$ cat config.mk
export PLATFORM = ihp-sg13g2
export DESIGN_NAME = decode_trace_capture
export DESIGN_NICKNAME = d
export VERILOG_FILES = /design/src/rtl/decode_trace_pkg.sv /design/src/rtl/trace_fifo.sv /design/src/rtl/decode_trace_capture.sv
export SDC_FILE = /design/constraint.sdc
export NUM_CORES = 1
export LEC_CHECK = 0
export BUFFER_PORTS_ARGS = -buffer_cell sg13g2_buf_2
export CORE_AREA = 20 20 287 290
export CTS_CLUSTER_SIZE = 4
export DETAILED_ROUTE_END_ITERATION = 6
export DIE_AREA = 0 0 307 310
export GPL_TIMING_DRIVEN = 0
export PLACE_DENSITY = 0.78
export SETUP_SLACK_MARGIN = 0.05
export SLEW_MARGIN = 20
export SYNTH_ARGS = -nofsm -noshare
export SYNTH_HDL_FRONTEND = slang
export SYNTH_SLANG_ARGS = --single-unit
$ cat constraint.sdc
create_clock -name clock -period 1.65 [get_ports clock]
set_input_delay 0.2475 -clock clock [delete_from_list [all_inputs] [get_ports clock]]
set_output_delay 0.2475 -clock clock [all_outputs]
set_load 0.01 [all_outputs]
$ cat src/rtl/decode_trace_pkg.sv
`default_nettype none
// ============================================================================
// Module      : decode_trace_pkg
// Description : Shared types for the LC-3 decode trace capture block.
// Revision    : 1.0 - initial release
// ============================================================================
package decode_trace_pkg;

    localparam int unsigned c_instr_w = 16;
    localparam int unsigned c_npc_w   = 16;
    localparam int unsigned c_e_w     = 6;
    localparam int unsigned c_w_w     = 2;

    typedef enum logic [1:0] {
        S_HOLDOFF = 2'd0,
        S_RUN     = 2'd1,
        S_FROZEN  = 2'd2
    } state_t;

    // Declared MSB first, so instr occupies the least significant bits.
    typedef struct packed {
        logic                 mem;
        logic [c_w_w-1:0]     w;
        logic [c_e_w-1:0]     e;
        logic [c_npc_w-1:0]   npc;
        logic [c_instr_w-1:0] instr;
    } decode_rec_t;

    function automatic int unsigned rec_width();
        return $bits(decode_rec_t);
    endfunction

endpackage
`default_nettype wire

$ cat src/rtl/trace_fifo.sv
`default_nettype none
// ============================================================================
// Module      : trace_fifo
// Description : Synchronous FIFO with a registered head and flush.
// Revision    : 1.0 - initial release
// ============================================================================
module trace_fifo #(
    parameter int unsigned WIDTH = 8,
    parameter int unsigned DEPTH = 8,
    localparam int unsigned LVL_W = $clog2(DEPTH) + 1
) (
    input  logic             clock,
    input  logic             reset,
    input  logic             flush_i,
    input  logic             push_i,
    input  logic [WIDTH-1:0] din_i,
    input  logic             pop_i,
    output logic             valid_o,
    output logic [WIDTH-1:0] dout_o,
    output logic             full_o,
    output logic             empty_o,
    output logic [LVL_W-1:0] level_o
);

    localparam int unsigned c_ptr_w = LVL_W - 1;

    logic [WIDTH-1:0] mem_q [DEPTH];
    logic [LVL_W-1:0] wr_q;
    logic [LVL_W-1:0] rd_q;
    logic [LVL_W-1:0] rd_d;
    logic [LVL_W-1:0] w_level;
    logic             w_do_push;
    logic             w_do_pop;
    logic             valid_q;
    logic [WIDTH-1:0] dout_q;

    assign w_level   = wr_q - rd_q;
    assign w_do_pop  = pop_i && valid_q;
    assign w_do_push = push_i && (!w_level[c_ptr_w] || w_do_pop);
    assign rd_d      = rd_q + {{c_ptr_w{1'b0}}, w_do_pop};

    always_ff @(posedge clock) begin
        if (w_do_push) begin
            mem_q[wr_q[c_ptr_w-1:0]] <= din_i;
        end
    end

    // The head only sees entries present before this edge, giving one cycle
    // of push-to-valid latency and no write/read collision on the same slot.
    always_ff @(posedge clock) begin
        if (reset) begin
            wr_q    <= '0;
            rd_q    <= '0;
            valid_q <= 1'b0;
            dout_q  <= '0;
        end else if (flush_i) begin
            wr_q    <= '0;
            rd_q    <= '0;
            valid_q <= 1'b0;
        end else begin
            if (w_do_push) begin
                wr_q <= wr_q + LVL_W'(1);
            end
            rd_q    <= rd_d;
            valid_q <= (w_level != {{c_ptr_w{1'b0}}, w_do_pop});
            dout_q  <= mem_q[rd_d[c_ptr_w-1:0]];
        end
    end

    assign valid_o = valid_q;
    assign dout_o  = dout_q;
    assign full_o  = w_level[c_ptr_w];
    assign empty_o = (w_level == '0);
    assign level_o = w_level;

endmodule
`default_nettype wire

$ cat src/rtl/decode_trace_capture.sv
`default_nettype none
// ============================================================================
// Module      : decode_trace_capture
// Description : Holdoff-gated, optionally change-filtered capture of LC-3
//               decode outputs into a FIFO drained over valid/ready.
// Revision    : 1.0 - initial release
// ============================================================================
module decode_trace_capture
    import decode_trace_pkg::*;
#(
    parameter int unsigned INSTR_W      = 16,
    parameter int unsigned NPC_W        = 16,
    parameter int unsigned E_W          = 6,
    parameter int unsigned W_W          = 2,
    parameter int unsigned DEPTH        = 8,
    parameter int unsigned HOLDOFF      = 7,
    parameter bit          STOP_ON_FULL = 1'b0,
    parameter int unsigned OVF_W        = 16,
    localparam int unsigned REC_W = INSTR_W + NPC_W + E_W + W_W + 1,
    localparam int unsigned LVL_W = $clog2(DEPTH) + 1
) (
    input  logic               clock,
    input  logic               reset,
    input  logic               sample_en,
    input  logic               change_only,
    input  logic               clear,
    input  logic [INSTR_W-1:0] instr_dout,
    input  logic [NPC_W-1:0]   npc_in,
    input  logic [E_W-1:0]     E_control,
    input  logic [W_W-1:0]     W_control,
    input  logic               Mem_control,
    output logic               out_valid,
    input  logic               out_ready,
    output logic [REC_W-1:0]   out_data,
    output logic [LVL_W-1:0]   level,
    output logic [OVF_W-1:0]   drop_count,
    output logic               frozen
);

    localparam int unsigned c_cnt_w = (HOLDOFF > 1) ? $clog2(HOLDOFF) : 1;
    localparam logic [c_cnt_w-1:0] c_cnt_last =
        (HOLDOFF > 0) ? c_cnt_w'(HOLDOFF - 1) : '0;

    state_t             state_q;
    logic [c_cnt_w-1:0] cnt_q;
    logic [REC_W-1:0]   last_q;
    logic               last_vld_q;
    logic [OVF_W-1:0]   drop_q;
    logic               frozen_q;

    logic [REC_W-1:0]   w_rec;
    logic               w_clear;
    logic               w_attempt;
    logic               w_pop;
    logic               w_push;
    logic               w_drop;
    logic               w_full;
    logic               w_empty;

    assign w_rec   = {Mem_control, W_control, E_control, npc_in, instr_dout};
    assign w_clear = clear && (state_q != S_HOLDOFF);
    assign w_pop   = out_valid && out_ready && !w_empty;

    assign w_attempt = (state_q == S_RUN) && sample_en && !w_clear &&
                       (!change_only || !last_vld_q || (w_rec != last_q));
    assign w_push    = w_attempt && (!w_full || w_pop);
    assign w_drop    = w_attempt && w_full && !w_pop;

    always_ff @(posedge clock) begin
        if (reset) begin
            state_q    <= S_HOLDOFF;
            cnt_q      <= '0;
            last_q     <= '0;
            last_vld_q <= 1'b0;
            drop_q     <= '0;
            frozen_q   <= 1'b0;
        end else begin
            case (state_q)
                S_HOLDOFF: begin
                    cnt_q <= cnt_q + c_cnt_w'(1);
                    if ((HOLDOFF == 0) || (cnt_q == c_cnt_last)) begin
                        state_q <= S_RUN;
                    end
                end
                S_RUN, S_FROZEN: begin
                    if (w_clear) begin
                        state_q    <= S_RUN;
                        frozen_q   <= 1'b0;
                        drop_q     <= '0;
                        last_vld_q <= 1'b0;
                    end else begin
                        if (w_push) begin
                            last_q     <= w_rec;
                            last_vld_q <= 1'b1;
                        end
                        if (w_drop) begin
                            if (drop_q != '1) begin
                                drop_q <= drop_q + OVF_W'(1);
                            end
                            if (STOP_ON_FULL) begin
                                state_q  <= S_FROZEN;
                                frozen_q <= 1'b1;
                            end
                        end
                    end
                end
                default: begin
                    state_q <= S_HOLDOFF;
                end
            endcase
        end
    end

    trace_fifo #(
        .WIDTH (REC_W),
        .DEPTH (DEPTH)
    ) u_fifo (
        .clock   (clock),
        .reset   (reset),
        .flush_i (w_clear),
        .push_i  (w_push),
        .din_i   (w_rec),
        .pop_i   (out_ready),
        .valid_o (out_valid),
        .dout_o  (out_data),
        .full_o  (w_full),
        .empty_o (w_empty),
        .level_o (level)
    );

    assign drop_count = drop_q;
    assign frozen     = frozen_q;

endmodule
`default_nettype wire

$ cat ihp-sg13g2_excerpts/config.mk
# Some lines of ihp-sg13g2/config.mk
# A value set with ?= is a default, which the design's own settings replace.
export DONT_USE_CELLS += \
sg13g2_lgcp_1 \
sg13g2_sighold \
sg13g2_slgcp_1 \
sg13g2_dfrbp_2
export IO_PLACER_V ?= Metal2
export IO_PLACER_H ?= Metal3
export CORE_MARGIN ?= 17.5
export PLACE_DENSITY ?= 0.65
export MIN_ROUTING_LAYER    ?= Metal2
export MAX_ROUTING_LAYER    ?= Metal5
$ cat ihp-sg13g2_excerpts/tech.lef
# Some lines of ihp-sg13g2/lef/sg13g2_tech.lef
LAYER Metal1
  TYPE ROUTING ;
  DIRECTION HORIZONTAL ;
  PITCH 0.42 ;
  WIDTH 0.16 ;
END Metal1
LAYER Metal2
  TYPE ROUTING ;
  DIRECTION VERTICAL ;
  PITCH 0.48 ;
  WIDTH 0.20 ;
END Metal2
LAYER Metal3
  TYPE ROUTING ;
  DIRECTION HORIZONTAL ;
  PITCH 0.42 ;
  WIDTH 0.20 ;
END Metal3
LAYER Metal4
  TYPE ROUTING ;
  DIRECTION VERTICAL ;
  PITCH 0.48 ;
  WIDTH 0.20 ;
END Metal4
LAYER Metal5
  TYPE ROUTING ;
  DIRECTION HORIZONTAL ;
  PITCH 0.42 ;
  WIDTH 0.20 ;
END Metal5
# Some lines of ihp-sg13g2/lef/sg13g2_stdcell.lef
SITE CoreSite
  CLASS CORE ;
  SIZE 0.48 BY 3.78 ;
END CoreSite
$ cat ihp-sg13g2_excerpts/setRC.tcl
# Some lines of ihp-sg13g2/setRC.tcl
# Resistance in kohm and capacitance in pF, per um of wire. Final timing uses extracted values instead.
set_layer_rc -layer Metal2 -resistance 2.53519E-03 -capacitance 1.69121E-04
set_layer_rc -layer Metal3 -resistance 1.54329E-03 -capacitance 1.82832E-04
set_layer_rc -layer Metal4 -resistance 6.31424E-04 -capacitance 1.66454E-04
set_layer_rc -layer Metal5 -resistance 6.84051E-04 -capacitance 8.57431E-05
set_wire_rc -signal -resistance 2.07259E-03 -capacitance 1.73072E-04
set_wire_rc -clock -resistance 2.48603E-03 -capacitance 1.44812E-04
$ cat ihp-sg13g2_excerpts/cells.lib
/* An excerpt, not the whole library; the values are those that the flow read. Cells: for some kinds
   of gate, the type with the most total area after synthesis (run 1). It also covers part of the
   worst setup path after synthesis (run 1). Delay tables are given for some arcs of that path. Of
   an arc's conditions, only those that set its delay on the path are kept. The other tables are
   samples, cut to their first index points. Other cells, attributes and tables are omitted. */
/* ihp-sg13g2/lib/sg13g2_stdcell_typ_1p20V_25C.lib */
library (sg13g2_stdcell_typ_1p20V_25C) {
  delay_model : table_lookup;
  capacitive_load_unit (1,pf);
  leakage_power_unit : "1pW";
  time_unit : "1ns";
  voltage_unit : "1V";
  nom_temperature : 25;
  nom_voltage : 1.2;
  operating_conditions (sg13g2_stdcell_typ_1p20V_25C) {
    process : 1;
    temperature : 25;
    voltage : 1.2;
  }
  power_lut_template (POWER_7x7ds1) {
    variable_1 : input_transition_time;
    variable_2 : total_output_net_capacitance;
  }
  lu_table_template (TIMING_DELAY_7x7ds1) {
    variable_1 : input_net_transition;
    variable_2 : total_output_net_capacitance;
  }
  power_lut_template (passive_POWER_7x1ds1) {
    variable_1 : input_transition_time;
  }
  cell (sg13g2_buf_8) {
    area : 23.5872;
    cell_leakage_power : 692.69;
    pin (X) {
      direction : "output";
      function : "A";
      timing () {
        related_pin : "A";
        timing_sense : positive_unate;
        timing_type : combinational;
        cell_rise (TIMING_DELAY_7x7ds1) {
          index_1 ("0.0186, 0.0966, 0.174, 0.3294, 0.6408, 1.263, 2.5074");
          index_2 ("0.001, 0.1872, 0.312, 0.5184, 0.864, 1.44, 2.4");
          values ( \
            "0.0558704, 0.128711, 0.172578, 0.244419, 0.365035, 0.565099, 0.898737", \
            "0.0936785, 0.167695, 0.211413, 0.283443, 0.403843, 0.604508, 0.938082", \
            "0.118276, 0.194256, 0.23788, 0.309986, 0.430223, 0.630608, 0.964049", \
            "0.153844, 0.234287, 0.277558, 0.348997, 0.468887, 0.668695, 1.00243", \
            "0.202884, 0.292883, 0.335451, 0.406911, 0.526009, 0.725633, 1.05896", \
            "0.269509, 0.377137, 0.419155, 0.489546, 0.608051, 0.806617, 1.13888", \
            "0.359444, 0.487487, 0.536873, 0.606497, 0.725066, 0.923544, 1.25452" \
          );
        }
      }
    }
    pin (A) {
      direction : "input";
      capacitance : 0.00856578;
      rise_capacitance : 0.00870885;
      fall_capacitance : 0.00842272;
    }
  }
  cell (sg13g2_dfrbpq_1) {
    area : 48.9888;
    cell_leakage_power : 510.516;
    pin (Q) {
      direction : "output";
      function : "IQ";
    }
    pin (CLK) {
      direction : "input";
      capacitance : 0.00276968;
      rise_capacitance : 0.00296935;
      fall_capacitance : 0.00253673;
      internal_power () {
        rise_power (passive_POWER_7x1ds1) {
          index_1 ("0.0186, 0.0966");
          values ( \
            "0.0110468, 0.0106605" \
          );
        }
      }
    }
    pin (D) {
      direction : "input";
      capacitance : 0.00141962;
      rise_capacitance : 0.00140953;
      fall_capacitance : 0.00142972;
    }
    pin (RESET_B) {
      direction : "input";
      capacitance : 0.00508666;
      rise_capacitance : 0.00509659;
      fall_capacitance : 0.00507838;
    }
    ff (IQ,IQN) {
      clear : "RESET_B'";
      clocked_on : "CLK";
      next_state : "D";
    }
  }
  cell (sg13g2_mux2_1) {
    area : 18.144;
    cell_leakage_power : 246.339;
    pin (X) {
      direction : "output";
      function : "(!S*A0)+(S*A1)";
      timing () {
        related_pin : "S";
        timing_sense : negative_unate;
        timing_type : combinational;
        when : "(A0 * !A1)";
        cell_fall (TIMING_DELAY_7x7ds1) {
          index_1 ("0.0186, 0.0966, 0.174, 0.3294, 0.6408, 1.263, 2.5074");
          index_2 ("0.001, 0.0234, 0.039, 0.0648, 0.108, 0.18, 0.3");
          values ( \
            "0.138607, 0.204684, 0.240811, 0.299048, 0.395457, 0.555442, 0.821987", \
            "0.171992, 0.237997, 0.274246, 0.332492, 0.428918, 0.58914, 0.855724", \
            "0.193266, 0.259153, 0.295551, 0.353757, 0.450214, 0.610351, 0.876965", \
            "0.223782, 0.289763, 0.326061, 0.384371, 0.480781, 0.640974, 0.90745", \
            "0.268417, 0.334422, 0.370815, 0.429111, 0.525507, 0.685743, 0.952196", \
            "0.330238, 0.396961, 0.433315, 0.491585, 0.588106, 0.748273, 1.01484", \
            "0.412935, 0.481315, 0.517845, 0.576458, 0.672935, 0.833431, 1.0999" \
          );
        }
      }
      internal_power () {
        related_pin : "S";
        rise_power (POWER_7x7ds1) {
          index_1 ("0.0186, 0.0966");
          index_2 ("0.001, 0.0234");
          values ( \
            "0.00907677, 0.00945737", \
            "0.00898543, 0.00934673" \
          );
        }
      }
    }
    pin (A0) {
      direction : "input";
      capacitance : 0.00278055;
      rise_capacitance : 0.00282301;
      fall_capacitance : 0.00273808;
    }
    pin (A1) {
      direction : "input";
      capacitance : 0.00288461;
      rise_capacitance : 0.0029269;
      fall_capacitance : 0.00284232;
    }
    pin (S) {
      direction : "input";
      capacitance : 0.00505031;
      rise_capacitance : 0.00509659;
      fall_capacitance : 0.00500403;
    }
  }
  cell (sg13g2_nor2b_1) {
    area : 9.072;
    cell_leakage_power : 130.258;
    pin (Y) {
      direction : "output";
      function : "!(A+!B_N)";
    }
    pin (A) {
      direction : "input";
      capacitance : 0.00292348;
      rise_capacitance : 0.00299738;
      fall_capacitance : 0.00284958;
    }
    pin (B_N) {
      direction : "input";
      capacitance : 0.00226593;
      rise_capacitance : 0.00229613;
      fall_capacitance : 0.00223574;
    }
  }
}
* Word level (Yosys, flattened, before mapping)
Memory sizes are Yosys's and may differ from the RTL's. A register that Yosys moved wholly into a read port is not among the register bits.
Index checks and enable logic that the tools add are counted.
** Cells by class
- Add/subtract/negate cells :: 5
- Equal/unequal tests :: 8
- Mux-type cells :: 10
- Bitwise operators :: 1
- Reduce and logical (&&, ||, !) cells :: 33
** Operator list (count)
- 16-bit two-way mux :: 3
- 41-bit inequality test :: 1
- 16-bit by 1-bit adder with 16-bit output (second input constant) :: 1
- 16-bit inequality test (second input constant) :: 1
- 1-bit logical AND :: 10
- 2-bit nonzero test :: 4
- 1-bit zero test :: 7
- 3-bit AND reduction :: 2
- 4-bit by 1-bit adder with 4-bit output :: 1
- 4-bit by 1-bit adder with 4-bit output (second input constant) :: 1
- 4-bit zero test :: 1
- 1-bit logical OR :: 4
- 1-bit two-way mux :: 4
- 2-bit two-way mux :: 2
- 2-bit inequality test (second input constant) :: 2
- 4-bit by 1-bit inequality test with 1-bit output :: 1
- 2-bit one-hot mux with 2 select lines :: 1
- 2-bit AND reduction :: 2
- 2-bit OR reduction :: 2
- 4-bit subtractor :: 1
- 3-bit by 1-bit adder with 3-bit output (second input constant) :: 1
- 3-bit equality test (second input constant) :: 1
- 2-bit by 1-bit equality test with 1-bit output (second input constant) :: 1
- 2-bit equality test (second input constant) :: 1
- 2 further kinds :: 2
** Word-level totals
- Bits in registers :: 72
- Bits in writable memories :: 328
- Input port bits :: 47
- Memories :: 1
** Memories
- u_fifo.mem_q :: words 8, width 41, rd ports 1, clocked after memory_dff 1, write ports 1, RTL line trace_fifo.sv:27 : logic [WIDTH-1:0] mem_q [DEPTH];

* Longest topological paths before layout
Gate-level depths: netlist (run 1).
- Depth in word-level cells :: 9
- Gate-level depth with buffers :: 11
- Depth with buffers taken out :: 6

* By module
Synthesis (run 1) repeated with hierarchy kept, for this count alone.
** Unflattened totals
- Cells, all modules :: 1899
- Area total of the unflattened synthesis :: 39075.2 µm²
** By module, submodules not included
- trace_fifo :: instances 1, cells an instance 1519, area each 32409.1 µm², seq. area each 18517.8 µm²
- decode_trace_capture :: instances 1, cells an instance 380, area each 6666.1 µm², seq. area each 3037.3 µm²

* Worst setup path before layout (run 1)
No wires, ideal clock.
- Kind :: reg-to-reg
- Start point :: register u_fifo.rd_q[1]
- End point :: memory u_fifo.mem_q[1][33] in the netlist's numbering
- Arrival time :: 1468 ps
- Data required time :: 1528 ps
- Slack :: 59 ps
- Cell stages (with the launch flop) :: 12
- Path buffers :: 5
- Path through :: dfrbpq_1 -> buf_16 -> nand2b_2 -> a221oi_1 -> or3_2 -> buf_8 -> nand4_1 -> buf_4 -> nor4_2 -> buf_8 -> buf_16 -> mux2_1
** On the way
- Cells in the longest elaborated chain, start to end :: 9
- Elaborated cells on any way between the ends :: 11
- Classes of those cells :: add/sub (1); mux (2); reduce/logical (8)
** RTL lines
- start: declaration :: RTL line trace_fifo.sv:29 : logic [LVL_W-1:0] rd_q;
- start signal: assignment :: RTL line trace_fifo.sv:64 : rd_q <= rd_d;
- 4-bit subtractor * :: RTL line trace_fifo.sv:37 : assign w_level = wr_q - rd_q;
- 4-bit zero test :: RTL line trace_fifo.sv:73 : assign empty_o = (w_level == '0);
- 1-bit zero test :: RTL line decode_trace_capture.sv:62 : assign w_pop = out_valid && out_ready && !w_empty;
- 1-bit logical AND :: RTL line decode_trace_capture.sv:62
- 1-bit logical OR :: RTL line decode_trace_capture.sv:66 : assign w_push = w_attempt && (!w_full || w_pop);
- 1-bit logical AND :: RTL line decode_trace_capture.sv:66
- 1-bit logical AND * :: RTL line trace_fifo.sv:39 : assign w_do_push = push_i && (!w_level[c_ptr_w] || w_do_pop);
- 1-bit two-way mux * :: RTL line trace_fifo.sv:43 : if (w_do_push) begin
- 1-bit two-way mux (implied by the code) * :: RTL line trace_fifo.sv:44 : mem_q[wr_q[c_ptr_w-1:0]] <= din_i;
- end: declaration :: RTL line trace_fifo.sv:27
Every way passes the cells marked *; elsewhere a longest branch is shown, timed or not.

* Final worst setup path (run 1)
- Start point :: register u_fifo.wr_q[1]
- End point :: memory u_fifo.mem_q[5][35] in the netlist's numbering
** On the way
- Cells in the longest elaborated chain, start to end :: 9
- Elaborated cells on any way between the ends :: 11
- Classes of those cells :: add/sub (1); mux (2); reduce/logical (8)
** RTL lines
- start: declaration :: RTL line trace_fifo.sv:28 : logic [LVL_W-1:0] wr_q;
- start signal: assignment :: RTL line trace_fifo.sv:62 : wr_q <= wr_q + LVL_W'(1);
- 4-bit subtractor :: RTL line trace_fifo.sv:37
- 4-bit zero test :: RTL line trace_fifo.sv:73
- 1-bit zero test :: RTL line decode_trace_capture.sv:62
- 1-bit logical AND :: RTL line decode_trace_capture.sv:62
- 1-bit logical OR :: RTL line decode_trace_capture.sv:66
- 1-bit logical AND :: RTL line decode_trace_capture.sv:66
- 1-bit logical AND :: RTL line trace_fifo.sv:39
- 1-bit two-way mux :: RTL line trace_fifo.sv:43
- 1-bit two-way mux (implied by the code) :: RTL line trace_fifo.sv:44
Parallel ways exist; a longest one is shown, timed or not.

* The excerpt's cells in the synthesized netlist (run 1)
** Instances and area
- dfrbpq_1 :: count 440, area 21555.1 µm²
- mux2_1 :: count 421, area 7638.6 µm²
- nor2b_1 :: count 86, area 780.2 µm²
- buf_8 :: count 33, area 778.4 µm²
- other types (36) :: count 534, area 8016.2 µm²
- all cells :: count 1514, area 38768.5 µm²

* Slew, load and delay along the worst setup path after synthesis (run 1)
No wires, ideal clock.
** Launch
- Kind :: reg-to-reg
- Launch clock arrival :: 0.0000 ns
** Arc by arc
- dfrbpq_1 :: timing arc CLK->Q, transitions rise->fall, slew at the input 0.0000 ns, output load 0.0168 pF, cell delay 0.1839 ns
- buf_16 :: timing arc A->X, transitions fall->fall, slew at the input 0.0597 ns, output load 0.0181 pF, cell delay 0.0857 ns
- nand2b_2 :: timing arc A_N->Y, transitions fall->fall, slew at the input 0.0208 ns, output load 0.0060 pF, cell delay 0.0966 ns
- a221oi_1 :: timing arc B2->Y, transitions fall->rise, slew at the input 0.0342 ns, output load 0.0091 pF, cell delay 0.1852 ns
- or3_2 :: timing arc B->X, transitions rise->rise, slew at the input 0.1818 ns, output load 0.0087 pF, cell delay 0.1587 ns
- buf_8 :: timing arc A->X, transitions rise->rise, slew at the input 0.0385 ns, output load 0.0330 pF, cell delay 0.0781 ns
- nand4_1 :: timing arc C->Y, transitions rise->fall, slew at the input 0.0307 ns, output load 0.0036 pF, cell delay 0.1034 ns
- buf_4 :: timing arc A->X, transitions fall->fall, slew at the input 0.0789 ns, output load 0.0158 pF, cell delay 0.1018 ns
- nor4_2 :: timing arc D->Y, transitions fall->rise, slew at the input 0.0291 ns, output load 0.0087 pF, cell delay 0.1123 ns
- buf_8 :: timing arc A->X, transitions rise->rise, slew at the input 0.1356 ns, output load 0.0744 pF, cell delay 0.1356 ns
- buf_16 :: timing arc A->X, transitions rise->rise, slew at the input 0.0540 ns, output load 0.0510 pF, cell delay 0.0830 ns
- mux2_1 :: timing arc S->X, transitions rise->fall, slew at the input 0.0281 ns, output load 0.0014 pF, cell delay 0.1440 ns
** End of the path
- Arrival time :: 1.4683 ns
- Data required time :: 1.5278 ns
- Slack :: 0.0595 ns

==> impl_metrics.py, run 1 <==
metrics = {
    "floorplan": {
        "die_y_um": 310,
        "die_x_um": 307,
        "initial_core_util_pct": 55.00,
        "num_tap_cells": 0,
        "row_count": 70,
        "ios": 110,
        "coreArea_sq_um": 70490,
        "dieArea_sq_um": 95170,
    },
    "pwr": {
        "power.switching_mw": 5.881,
        "swShare_pct": 17.71,
        "vdd_drop_max_mv": 10.81,
        "pwr-share-clk_pct": 47.5,
        "power_leakage_nw": 1629,
        "pwr-share-seq_pct": 45.2,
        "p_int_mw": 27.33,
        "p_comb_share_pct": 7.3,
        "powerDensity_nw_per_um2": 600.4,
    },
    "setup_path": {
        "cpMostUsedCell": "buf_8",
        "cp.arrival_ns": 2.30,
        "r2r-start": "u_fifo.wr_q[1]$_SDFFE_PP0P_",
        "r2r.worst_path.cells": 12,
        "max_stage_delay_ns": 0.25,
        "rrSetupSlack_ns": -0.35,
        "worst-setup-path-type": "flip-flop to flip-flop",
        "critPathCaptureType": "flip-flop",
        "r2r_end": "u_fifo.mem_q[5][35]$_DFFE_PP_",
        "path_buf_inv": 6,
        "path_cells": "buf_8 -> nand2b_2 -> a221oi_1 -> or3_2 -> buf_8 -> nand4_1 -> buf_4 -> nor4_2 -> buf_8 -> buf_16 -> buf_16 -> mux2_1",
        "required_ns": 1.95,
        "path_delay_family": "buffers and inverters",
        "cp_max_fo": 8,
        "critPathSlowestCell": "a221oi_1",
        "start_kind": "flip-flop",
    },
    "logic_synthesis": {
        "synthTopCellsByArea": "dfrbpq_1, mux2_1, mux4_1",
        "netlist_top_cells_count": "dfrbpq_1, mux2_1, nor2b_1, mux4_1, inv_1",
        "syn_area_sq_um": 38770,
        "synth-simple-area-share_pct": 5.677,
        "synth_compound_area_share_pct": 2.027,
        "synth_xor_area_share_pct": 1.610,
        "synth_mux_area_share_pct": 27.76,
        "synth_ff_type": "dfrbpq_1",
        "ys_warn_count": 1,
        "synth_seq_cells": 440,
        "synth.most_common_cell": "dfrbpq_1",
        "synth_comb_area_leader": "multiplexers",
        "yosysTopAreaCell": "dfrbpq_1",
        "synth_cell_types": 40,
        "syn_area_per_cell_sq_um": 25.61,
        "syn_inst": 1514,
        "yosysSeqAreaShare_pct": 55.60,
        "synth.top_cell.area_share_pct": 55.60,
    },
    "route": {
        "drc": 0,
        "wl_mm": 106.9,
        "via_count": 16476,
        "wire_per_inst_um": 44.25,
        "viasPerCell": 6.820,
        "drt_iter0_drc": 1415,
        "dr.pass1.iters": 5,
        "ant_nets": 0,
    },
    "placement": {
        "gp_congestion": 0.4733,
        "dp_cells": 2153,
        "numPortBuffers": 73,
        "place_hpwl_mm": 59.28,
        "dpl_worst_slack_ns": -1.037,
    },
    "worst_hold_path": {
        "hold_class": "primary input to flip-flop",
        "hold_end": "u_fifo.mem_q[7][30]$_DFFE_PP_",
        "worstHoldStart": "npc_in[14]",
        "hold_depth": 2,
    },
    "timing": {
        "maxSlewViolCount": 0,
        "slew_headroom_pct": 85.10,
        "final-setup-viol-count": 432,
        "hold_violations": 0,
        "fmax_mhz": 499.7,
        "drv_fanout": 1,
        "tightest_slew_ns": 0.3735,
        "skew_ns": 0.01461,
        "fin_ws_ns": -0.3510,
        "min_period_ns": 2.001,
        "period_share_pct": 121.3,
        "rsz0062_at_grt": "true",
    },
    "global_route": {
        "top_usage_layer": "Metal2",
        "grtUsagemetal2_pct": 33.29,
        "grt.total_usage_pct": 12.77,
        "first_global_vias": 15883,
        "grt_overflow": 0,
        "grt_util_metal4_pct": 1.599,
        "metal3_usage_pct": 17.82,
        "grt_start_max_net_pins": 17,
        "antenna_found_initial": 0,
        "grt_pass1_wl_mm": 136.3,
    },
    "job": {
        "maxCapViolCount": 0,
    },
    "layout": {
        "diodes": 0,
        "nNetsFinal": 2463,
        "layout.cells.non_filler": 2416,
        "drive_gt1_share_pct": 20.65,
        "syn_to_final_growth_pct": 42.67,
    },
    "cts": {
        "clk_latency_ns": 0.43,
        "root_buffer": "buf_8",
        "cts_sinks": 440,
        "numCtsBuffers": 127,
        "cts_tree": "done",
        "clk_pin_slew_ns": 0.02,
        "clockBufferDepth": 3,
        "cts.htree.levels": 4,
    },
    "outcome": {
        "status": "complete, but fails checks",
        "violations": "max-fanout violations, negative setup slack",
    },
}
-- what timing repair did --
item	CTS	global route
hold buffers	4	10
setup buffers	76	62
setup endpoints to repair	434	436
endpoints found under the hold margin	5	11
pin swaps	22	29
gates resized for setup	360	101
-- layout by cell type (no fill, tap or decap), types with 8 or more instances in the layout --
cell type	netlist	routed
nor2_1	37	35
buf_1	53	150
mux4_1	82	82
dfrbpq_1	440	432
buf_16	14	252
inv_1	61	61
mux2_1	421	421
nor3_2	5	8
and2_1	11	11
nand2_1	10	9
xnor2_1	38	38
nand4_1	24	24
a22oi_1	43	43
nand2b_1	14	14
tiehi	1	440
nand3_1	14	14
dlygate4sd3_1	0	14
buf_2	37	120
buf_4	24	22
nor2b_1	86	85
dfrbpq_2	0	8
buf_8	33	66
-- state kept, by name, indices dropped and copies added (netlist names) --
name,cells
u_fifo.mem_q,328
last_q,41
u_fifo.dout_o,41
drop_count,16
u_fifo.rd_q,4
u_fifo.wr_q,4
cnt_q,3
last_vld_q,1
state_q,1
u_fifo.valid_o,1
-- power by group through the flow --
stage | clock network, mW | logic [mW] | registers (mW)
2_1_floorplan | 0 | 1.28 | 15.1
3_3_place_gp | 0 | 1.81 | 15.1
3_5_place_dp | 0 | 1.93 | 15.1
4_1_cts | 15.4 | 2.09 | 15.0
5_1_grt | 16.1 | 2.55 | 15.0
6_report | 15.8 | 2.44 | 15.0
-- metal layers --
metal / up-vias / routed length [um] / share of wire, %
Metal5: - / 60 / 0.056
Metal1: 7209 / - / -
Metal2: 8189 / 56790 / 53
Metal4: 17 / 10040 / 9.4
Metal3: 1061 / 40000 / 37
-- worst register-to-register path: cells and delay by family, from the launching register on --
family / cells / stage delay, ns
AO/OA/AOI/OAI: 1 / 0.25
multiplexers: 1 / 0.17
buffers and inverters: 6 / 0.65
flip-flops: 1 / 0.21
AND/OR/NAND/NOR: 4 / 0.60
-- layout make-up --
cell class | instances | area, sq um
Timing Repair Buffer | 339 | 6590
Clock buffer | 129 | 5830
Buffer | 156 | 3293
Fill cell | 2095 | 15180
Sequential cell | 440 | 21570
Inverter | 62 | 342.9
Multi-Input combinational cell | 849 | 14490
Tie cell | 441 | 3201
-- metrics by stage --
step	power (mW)	util, %	area (sq um)	hold slack [ns]	setup TNS (ns)
6_report	33.21	78.47	55310	0.04998	-102.78
5_1_grt	33.68	78.47	55310	-0.006566	-125.32
4_1_cts	32.52	76.48	53910	0.0009157	-46.08
3_5_place_dp	17.01	61.77	43540	0.3058	-370.17
3_3_place_gp	16.88	60.46	42620	0.2960	-106.14
2_1_floorplan	16.36	-	41960	0.2701	0
-- worst max-delay path by stage --
stage,from,end,slack (ns),cells after the start
5_1_grt,u_fifo.wr_q[1]$_SDFFE_PP0P_,u_fifo.mem_q[5][39]$_DFFE_PP_,-0.41,12
4_1_cts,last_q[32]$_SDFFE_PP0P_,u_fifo.mem_q[5][20]$_DFFE_PP_,-0.15,11
2_1_floorplan,u_fifo.rd_q[1]$_SDFF_PP0_,u_fifo.mem_q[1][33]$_DFFE_PP_,0.06,11
6_report,u_fifo.wr_q[1]$_SDFFE_PP0P_,u_fifo.mem_q[5][35]$_DFFE_PP_,-0.35,12
3_3_place_gp,out_ready,u_fifo.dout_o[14]$_SDFFE_PP0N_,-0.35,10
3_5_place_dp,E_control[0],u_fifo.mem_q[4][22]$_DFFE_PP_,-1.04,13
-- logic make-up (layout without fill, tap and decap cells) --
logic type / Yosys count / in the layout
multiplexers: 503 / 503
XOR/XNOR: 43 / 43
buffers and inverters: 223 / 686
other: 2 / 441
AO/OA/AOI/OAI: 72 / 72
AND/OR/NAND/NOR: 231 / 231
flip-flops: 440 / 440
No activity file was read; power rests on OpenSTA's default activity.
==> run 2: changes to the inputs <==
Settings changed: CELL_PAD_IN_SITES_DETAIL_PLACEMENT set to 1, CELL_PAD_IN_SITES_GLOBAL_PLACEMENT set to 1, CORE_AREA 20 20 287 290 to 20 20 353 273, DIE_AREA 0 0 307 310 to 0 0 373 293, PLACE_DENSITY 0.78 to not set, PLACE_DENSITY_LB_ADDON set to 0.1.
==> run 2 against run 1 <==
  * The run still ends with max-fanout violations, negative setup slack unresolved
  * Cell area is essentially flat
  * Largest power group unchanged
  * Sequential share of layout area is essentially flat
  * Register-to-register slack lost 0.03 ns
  * Worst hold slack gained 0.061 ns
  * Setup slack lost 0.035 ns
  * Maximum frequency shrank 1.7%
  * Largest cell class unchanged
  * Sequential cell count is the same
  * Wire length shrank 5.9%
  * Clock skew grew 0.0062 ns
  * Total power is essentially flat
  * First-iteration DRC count shrank 50%
==> impl_metrics.py, run 2 (same netlist as run 1, synthesis figures left out) <==
metrics = {
    "outcome": {
        "status": "complete, but fails checks",
        "violations": "max-fanout violations, negative setup slack",
    },
    "setup_path": {
        "worst-setup-path-type": "flip-flop to flip-flop",
        "r2r.worst_path.cells": 13,
        "cp.arrival_ns": 2.25,
        "path_cells": "nand2b_2 -> a221oi_1 -> or3_2 -> buf_8 -> buf_16 -> buf_1 -> nand2_2 -> buf_8 -> nor4_2 -> buf_8 -> buf_16 -> buf_16 -> mux2_1",
        "r2r-start": "u_fifo.rd_q[1]$_SDFF_PP0_",
        "cp_max_fo": 8,
        "start_kind": "flip-flop",
        "startpoint": "u_fifo.rd_q[1]$_SDFF_PP0_",
        "cp.depth": 13,
        "path_buf_inv": 7,
        "path_delay_family": "buffers and inverters",
        "required_ns": 1.87,
        "max_stage_delay_ns": 0.25,
        "rrSetupSlack_ns": -0.39,
        "critPathSlowestCell": "a221oi_1",
        "critPathCaptureType": "flip-flop",
        "crit_end": "u_fifo.mem_q[6][5]$_DFFE_PP_",
        "r2r_end": "u_fifo.mem_q[6][5]$_DFFE_PP_",
    },
    "route": {
        "via_count": 14737,
        "wire_per_inst_um": 41.90,
        "dr.pass1.iters": 4,
        "viasPerCell": 6.140,
        "drt_iter0_drc": 712,
        "drc": 0,
        "wl_mm": 100.6,
        "ant_nets": 0,
    },
    "floorplan": {
        "initial_core_util_pct": 46.72,
        "dieArea_sq_um": 109300,
        "num_tap_cells": 0,
        "coreArea_sq_um": 82990,
        "die_x_um": 373,
        "row_count": 66,
        "die_y_um": 293,
        "ios": 110,
    },
    "timing": {
        "maxSlewViolCount": 0,
        "drv_fanout": 1,
        "setup-tns-final_ns": -124.38,
        "fin_ws_ns": -0.3856,
        "final-setup-viol-count": 434,
        "hold_violations": 0,
        "fmax_mhz": 491.3,
        "tightest_slew_ns": 0.4285,
        "rsz0062_at_grt": "true",
        "skew_ns": 0.02081,
        "slew_headroom_pct": 82.91,
        "min_period_ns": 2.036,
        "period_share_pct": 123.4,
        "whs_ns": 0.1112,
    },
    "worst_hold_path": {
        "hold_class": "primary input to flip-flop",
    },
    "cts": {
        "numCtsBuffers": 127,
        "clk_latency_ns": 0.35,
        "clk_pin_slew_ns": 0.03,
        "cts_tree": "done",
        "cts.htree.levels": 4,
        "clockBufferDepth": 3,
        "cts_sinks": 440,
        "cts_hold_buffers": 0,
        "root_buffer": "buf_16",
    },
    "global_route": {
        "grt_overflow": 0,
        "grt.total_usage_pct": 11.34,
        "grt_pass1_wl_mm": 137.2,
        "grt_start_max_net_pins": 17,
        "first_global_vias": 15956,
        "antenna_found_initial": 0,
    },
    "placement": {
        "place_hpwl_mm": 64.09,
        "gp_congestion": 0.4645,
        "numPortBuffers": 73,
        "dpl_worst_slack_ns": -1.120,
    },
    "pwr": {
        "power_leakage_nw": 2092,
        "powerDensity_nw_per_um2": 600.3,
        "power.total_mw": 33.20,
        "vdd_drop_max_mv": 6.446,
    },
    "job": {
        "maxCapViolCount": 0,
    },
    "layout": {
        "syn_to_final_growth_pct": 42.65,
        "layout_common_cells": "tiehi, dfrbpq_1, mux2_1",
        "diodes": 0,
        "nNetsFinal": 2447,
        "drive_gt1_share_pct": 20.79,
        "largest_reg_flops": 328,
        "layout_commonest_cell": "tiehi",
    },
}
==> run 2: changes by cell type in the layout (fill, tap and decap cells not counted), moves of 2 or more <==
cell,change
dlygate4sd3_1,-14
buf_16,+10
buf_8,-8
buf_1,-4
dfrbpq_1,+3
dfrbpq_2,-3
buf_2,+2
buf_4,-2
==> run 2: where the power goes <==
| part | switching [mW] | total, mW | internal [mW] |
|---|---|---|---|
| Clock | 4.42 | 15.7 | 11.3 |
| Combinational | 1.19 | 2.48 | 1.29 |
| Sequential | 0.123 | 15.0 | 14.9 |
| Total | 5.73 | 33.2 | 27.5 |
==> run 2: metal layers <==
metal | track usage, % | wire length, um | up-vias | part of all wire [%]
Metal5 | 0 | 0 | - | 0
Metal1 | - | - | 7172 | -
Metal3 | 18.19 | 43080 | 269 | 43
Metal4 | 0.2602 | 2458 | 0 | 2.4
Metal2 | 27.87 | 55020 | 7296 | 55
==> run 2: worst min path at each step <==
stage                                         from                             end  cells after the start  slack [ns]
global route                         instr_dout[4]    u_fifo.mem_q[6][4]$_DFFE_PP_                      2        0.04
CTS                                  instr_dout[4]    u_fifo.mem_q[6][4]$_DFFE_PP_                      2        0.06
floorplan                  last_vld_q$_SDFFE_PP0P_         last_vld_q$_SDFFE_PP0P_                      2        0.27
global placement             cnt_q[0]$_SDFFE_PP0N_           cnt_q[0]$_SDFFE_PP0N_                      2        0.30
detailed placement  u_fifo.dout_o[23]$_SDFFE_PP0N_  u_fifo.dout_o[23]$_SDFFE_PP0N_                      2        0.31
finish                                E_control[0]   u_fifo.mem_q[6][32]$_DFFE_PP_                      2        0.11
==> run 2: area by class of cell <==
| class | instances | area [sq um] |
|---|---|---|
| clock buffer | 129 | 5851 |
| inverter | 62 | 342.9 |
| buffer | 155 | 3364 |
| multi-input combinational | 849 | 14490 |
| fill | 4265 | 27680 |
| sequential | 440 | 21560 |
| tie | 441 | 3201 |
| timing repair buffer | 324 | 6494 |
==> run 2: worst register-to-register path: stages, from the launching register on <==
cell,delay [ns]
dfrbpq_2,0.22
nand2b_2,0.13
a221oi_1,0.25
or3_2,0.19
buf_8,0.08
buf_16,0.06
buf_1,0.07
nand2_2,0.06
buf_8,0.10
nor4_2,0.22
buf_8,0.18
buf_16,0.09
buf_16,0.08
mux2_1,0.18
==> run 2: stage by stage <==
stage               instance area (sq um)  std cells  utilization [%]
CTS                                 54210       2366            65.32
global route                        55300       2400            66.64
finish                              55300       2400            66.64
detailed placement                  43540       2153            52.47
global placement                    42620       2026            51.36
floorplan                           41960       1953                -
==> run 2: what timing repair did <==
item,4_1_cts,5_1_grt
pin swaps,30,26
resized for setup,396,86
setup buffers,97,46
endpoints found under the setup margin,434,439
==> run 3: changes to the inputs <==
Settings changed: ABC_AREA set to 1, CORE_AREA 20 20 353 273 to 20 20 369 285, DIE_AREA 0 0 373 293 to 0 0 389 305.
==> run 3 against run 2 <==
  * The run still ends with max-fanout violations, negative setup slack unresolved
  * Total power is 1.7% higher
  * Cell area is 11% higher
  * Register-to-register slack worse by 0.32 ns
  * Combinational power is 16% higher
  * Global-route usage is 2.9 points higher
  * Sequential cell count stayed put
  * Sequential share of layout area is 3.8 points lower
  * Worst hold slack hardly changed
  * Critical endpoint is now u_fifo.mem_q[3][16]$_DFFE_PP_
  * Largest power group unchanged
  * Highest routed layer is now Metal5
==> impl_metrics.py, run 3 <==
metrics = {
    "layout": {
        "layout_commonest_cell": "tiehi",
        "fin_area_sq_um": 61260,
        "largest_reg_flops": 328,
        "syn_to_final_growth_pct": 53.65,
        "multi_input_area_sq_um": 15150,
        "drive_gt1_share_pct": 25.02,
        "regArea_sq_um": 21570,
        "layout_common_cells": "tiehi, dfrbpq_1, o21ai_1",
        "diodes": 0,
        "fillerInstances": 5352,
        "nNetsFinal": 3550,
    },
    "global_route": {
        "grt_pass1_wl_mm": 189.2,
        "antenna_found_initial": 0,
        "grt_start_max_net_pins": 17,
        "grt.total_usage_pct": 14.24,
        "grt_overflow": 0,
        "first_global_vias": 21858,
    },
    "logic_synthesis": {
        "synth.top_cell.area_share_pct": 54.07,
        "synth_cell_types": 31,
        "ys_warn_count": 1,
        "syn_area_sq_um": 39870,
        "syn_inst": 2515,
        "yosysSeqAreaShare_pct": 54.07,
        "syn_area_per_cell_sq_um": 15.85,
        "synth.most_common_cell": "nand2_1",
        "synthTopCellsByArea": "dfrbpq_1, nand2_1, o21ai_1",
        "synth_seq_cells": 440,
        "netlist_top_cells_count": "nand2_1, dfrbpq_1, o21ai_1, nand3_1, inv_1",
        "synth_ff_type": "dfrbpq_1",
        "yosysTopAreaCell": "dfrbpq_1",
    },
    "floorplan": {
        "row_count": 69,
        "die_x_um": 389,
        "dieArea_sq_um": 118600,
        "initial_core_util_pct": 43.86,
        "num_tap_cells": 0,
        "die_y_um": 305,
        "ios": 110,
        "coreArea_sq_um": 90890,
    },
    "worst_hold_path": {
        "hold_class": "primary input to flip-flop",
    },
    "route": {
        "dr_wl_metal4_mm": 11.95,
        "dr.pass1.iters": 5,
        "ant_nets": 0,
        "drc": 0,
        "drt-metal2-wl_mm": 77.92,
        "drt_iter0_drc": 2107,
        "wire_per_inst_um": 44.27,
        "wl_mm": 155.3,
        "via_count": 23104,
        "dr_wl_metal3_mm": 65.17,
        "viasPerCell": 6.584,
    },
    "setup_path": {
        "rrSetupSlack_ns": -0.71,
        "critPathCaptureType": "flip-flop",
        "worst-setup-path-type": "flip-flop to flip-flop",
        "r2r.worst_path.cells": 20,
        "cp.arrival_ns": 2.53,
        "r2r_end": "u_fifo.mem_q[3][16]$_DFFE_PP_",
        "r2r-start": "last_q[19]$_SDFFE_PP0P_",
        "crit_end": "u_fifo.mem_q[3][16]$_DFFE_PP_",
        "cp_max_fo": 8,
        "start_kind": "flip-flop",
        "required_ns": 1.82,
        "startpoint": "last_q[19]$_SDFFE_PP0P_",
    },
    "placement": {
        "placed_area_sq_um": 44930,
        "numPortBuffers": 67,
        "gp_congestion": 0.4841,
        "place_hpwl_mm": 94.27,
    },
    "cts": {
        "cts_hold_buffers": 0,
        "root_buffer": "buf_16",
        "numCtsBuffers": 127,
        "clk_pin_slew_ns": 0.02,
        "cts_sinks": 440,
        "cts.htree.levels": 4,
        "clockBufferDepth": 3,
        "clk_latency_ns": 0.35,
        "cts_tree": "done",
    },
    "timing": {
        "slew_headroom_pct": 85.14,
        "fmax_mhz": 424.3,
        "fin_ws_ns": -0.7070,
        "skew_ns": 0.01944,
        "hold_violations": 0,
        "drv_fanout": 1,
        "maxSlewViolCount": 0,
        "period_share_pct": 142.8,
        "final-setup-viol-count": 431,
        "min_period_ns": 2.357,
        "tightest_slew_ns": 0.3726,
        "rsz0062_at_grt": "true",
        "setup-tns-final_ns": -220.62,
    },
    "pwr": {
        "power_leakage_nw": 2095,
        "power.total_mw": 33.78,
        "vdd_drop_max_mv": 12.84,
        "powerDensity_nw_per_um2": 551.4,
    },
    "outcome": {
        "violations": "max-fanout violations, negative setup slack",
        "status": "complete, but fails checks",
    },
    "job": {
        "maxCapViolCount": 0,
    },
}
[run 3: changes by cell type in the layout (fill, tap and decap cells not counted), moves of 117 or more]
cell,change
mux2_1,-420
o21ai_1,+374
nand3_1,+328
nand2_1,+297
nand2_2,+185
nand2b_1,+154
inv_1,+117
[run 3: through the flow]
stage | setup WS (ns) | std cells | hold WS, ns | utilization [%]
6_report | -0.7070 | 3509 | 0.1116 | 67.40
5_1_grt | -0.8213 | 3509 | 0.05721 | 67.40
4_1_cts | -0.3306 | 3417 | 0.05682 | 62.21
3_5_place_dp | -2.088 | 3196 | 0.2745 | 49.44
3_3_place_gp | -0.7569 | 3021 | 0.2725 | 48.04
2_1_floorplan | 0.01898 | 2954 | 0.2625 | -
[run 3: repair_timing]
action	CTS	global route
setup buffers	89	115
setup endpoints to repair	438	437
gates cloned	0	0
gates resized for setup	610	458
pin swaps	78	127
[run 3: cells by family (layout without fill, tap and decap cells)]
group / count (synthesis) / in the layout / share of synthesized area (%)
and+or+nand+nor: 1065 / 1065 / 22.06
buffers and inverters: 426 / 981 / 10.05
AOI/OAI and AO/OA: 561 / 561 / 13.02
other: 2 / 441 / 0.03641
DFF: 440 / 440 / 54.07
xor gates and xnor gates: 21 / 21 / 0.7646
[run 3: layout make-up]
type / count / area share, %
flip-flops and latches: 440 / 35.21
multi-input cells: 1647 / 24.74
repair buffers: 437 / 15.76
clock buffers: 135 / 9.624
plain buffers: 217 / 7.595
tie cells: 441 / 5.225
inverters: 192 / 1.842
[run 3: report_power, final]
part / total [mW] / switching (mW) / internal [mW]
registers: 14.8 / 0.114 / 14.7
clock network: 16.1 / 4.73 / 11.3
logic: 2.88 / 1.95 / 0.930
[run 3: how the worst min path moves through the flow]
stage	from	endpoint	slack, ns	cells past startpoint
floorplan	u_fifo.mem_q[2][0]$_DFFE_PP_	u_fifo.mem_q[2][0]$_DFFE_PP_	0.26	2
global placement	u_fifo.mem_q[6][4]$_DFFE_PP_	u_fifo.mem_q[6][4]$_DFFE_PP_	0.27	2
detailed placement	u_fifo.mem_q[2][10]$_DFFE_PP_	u_fifo.mem_q[2][10]$_DFFE_PP_	0.27	2
CTS	E_control[4]	u_fifo.mem_q[7][36]$_DFFE_PP_	0.06	3
global route	E_control[4]	u_fifo.mem_q[6][36]$_DFFE_PP_	0.06	3
finish	npc_in[10]	u_fifo.mem_q[7][26]$_DFFE_PP_	0.11	3
[run 3: per-layer routing]
| layer | vias to the layer above | global-route usage (%) | share of wire (%) |
|---|---|---|---|
| Metal1 | 10192 | - | - |
| Metal2 | 11539 | 33.31 | 50 |
| Metal3 | 1343 | 23.64 | 42 |
| Metal4 | 30 | 0.8973 | 7.7 |
| Metal5 | - | 0.1334 | 0.18 |
[run 3: critical path: stages (launching register included)]
cell and delay (ns):
dfrbpq_1 0.21, inv_1 0.09, a22oi_1 0.15, nand2_1 0.15, nor2_1 0.13, nand3b_1 0.21, nor3_2 0.22, nor2_2 0.10
nand2_2 0.06, buf_8 0.08, buf_16 0.07, inv_8 0.03, buf_16 0.07, buf_16 0.07, nand2_2 0.05, buf_8 0.09
buf_16 0.09, buf_16 0.09, buf_16 0.08, nand2_2 0.04, o21ai_1 0.09
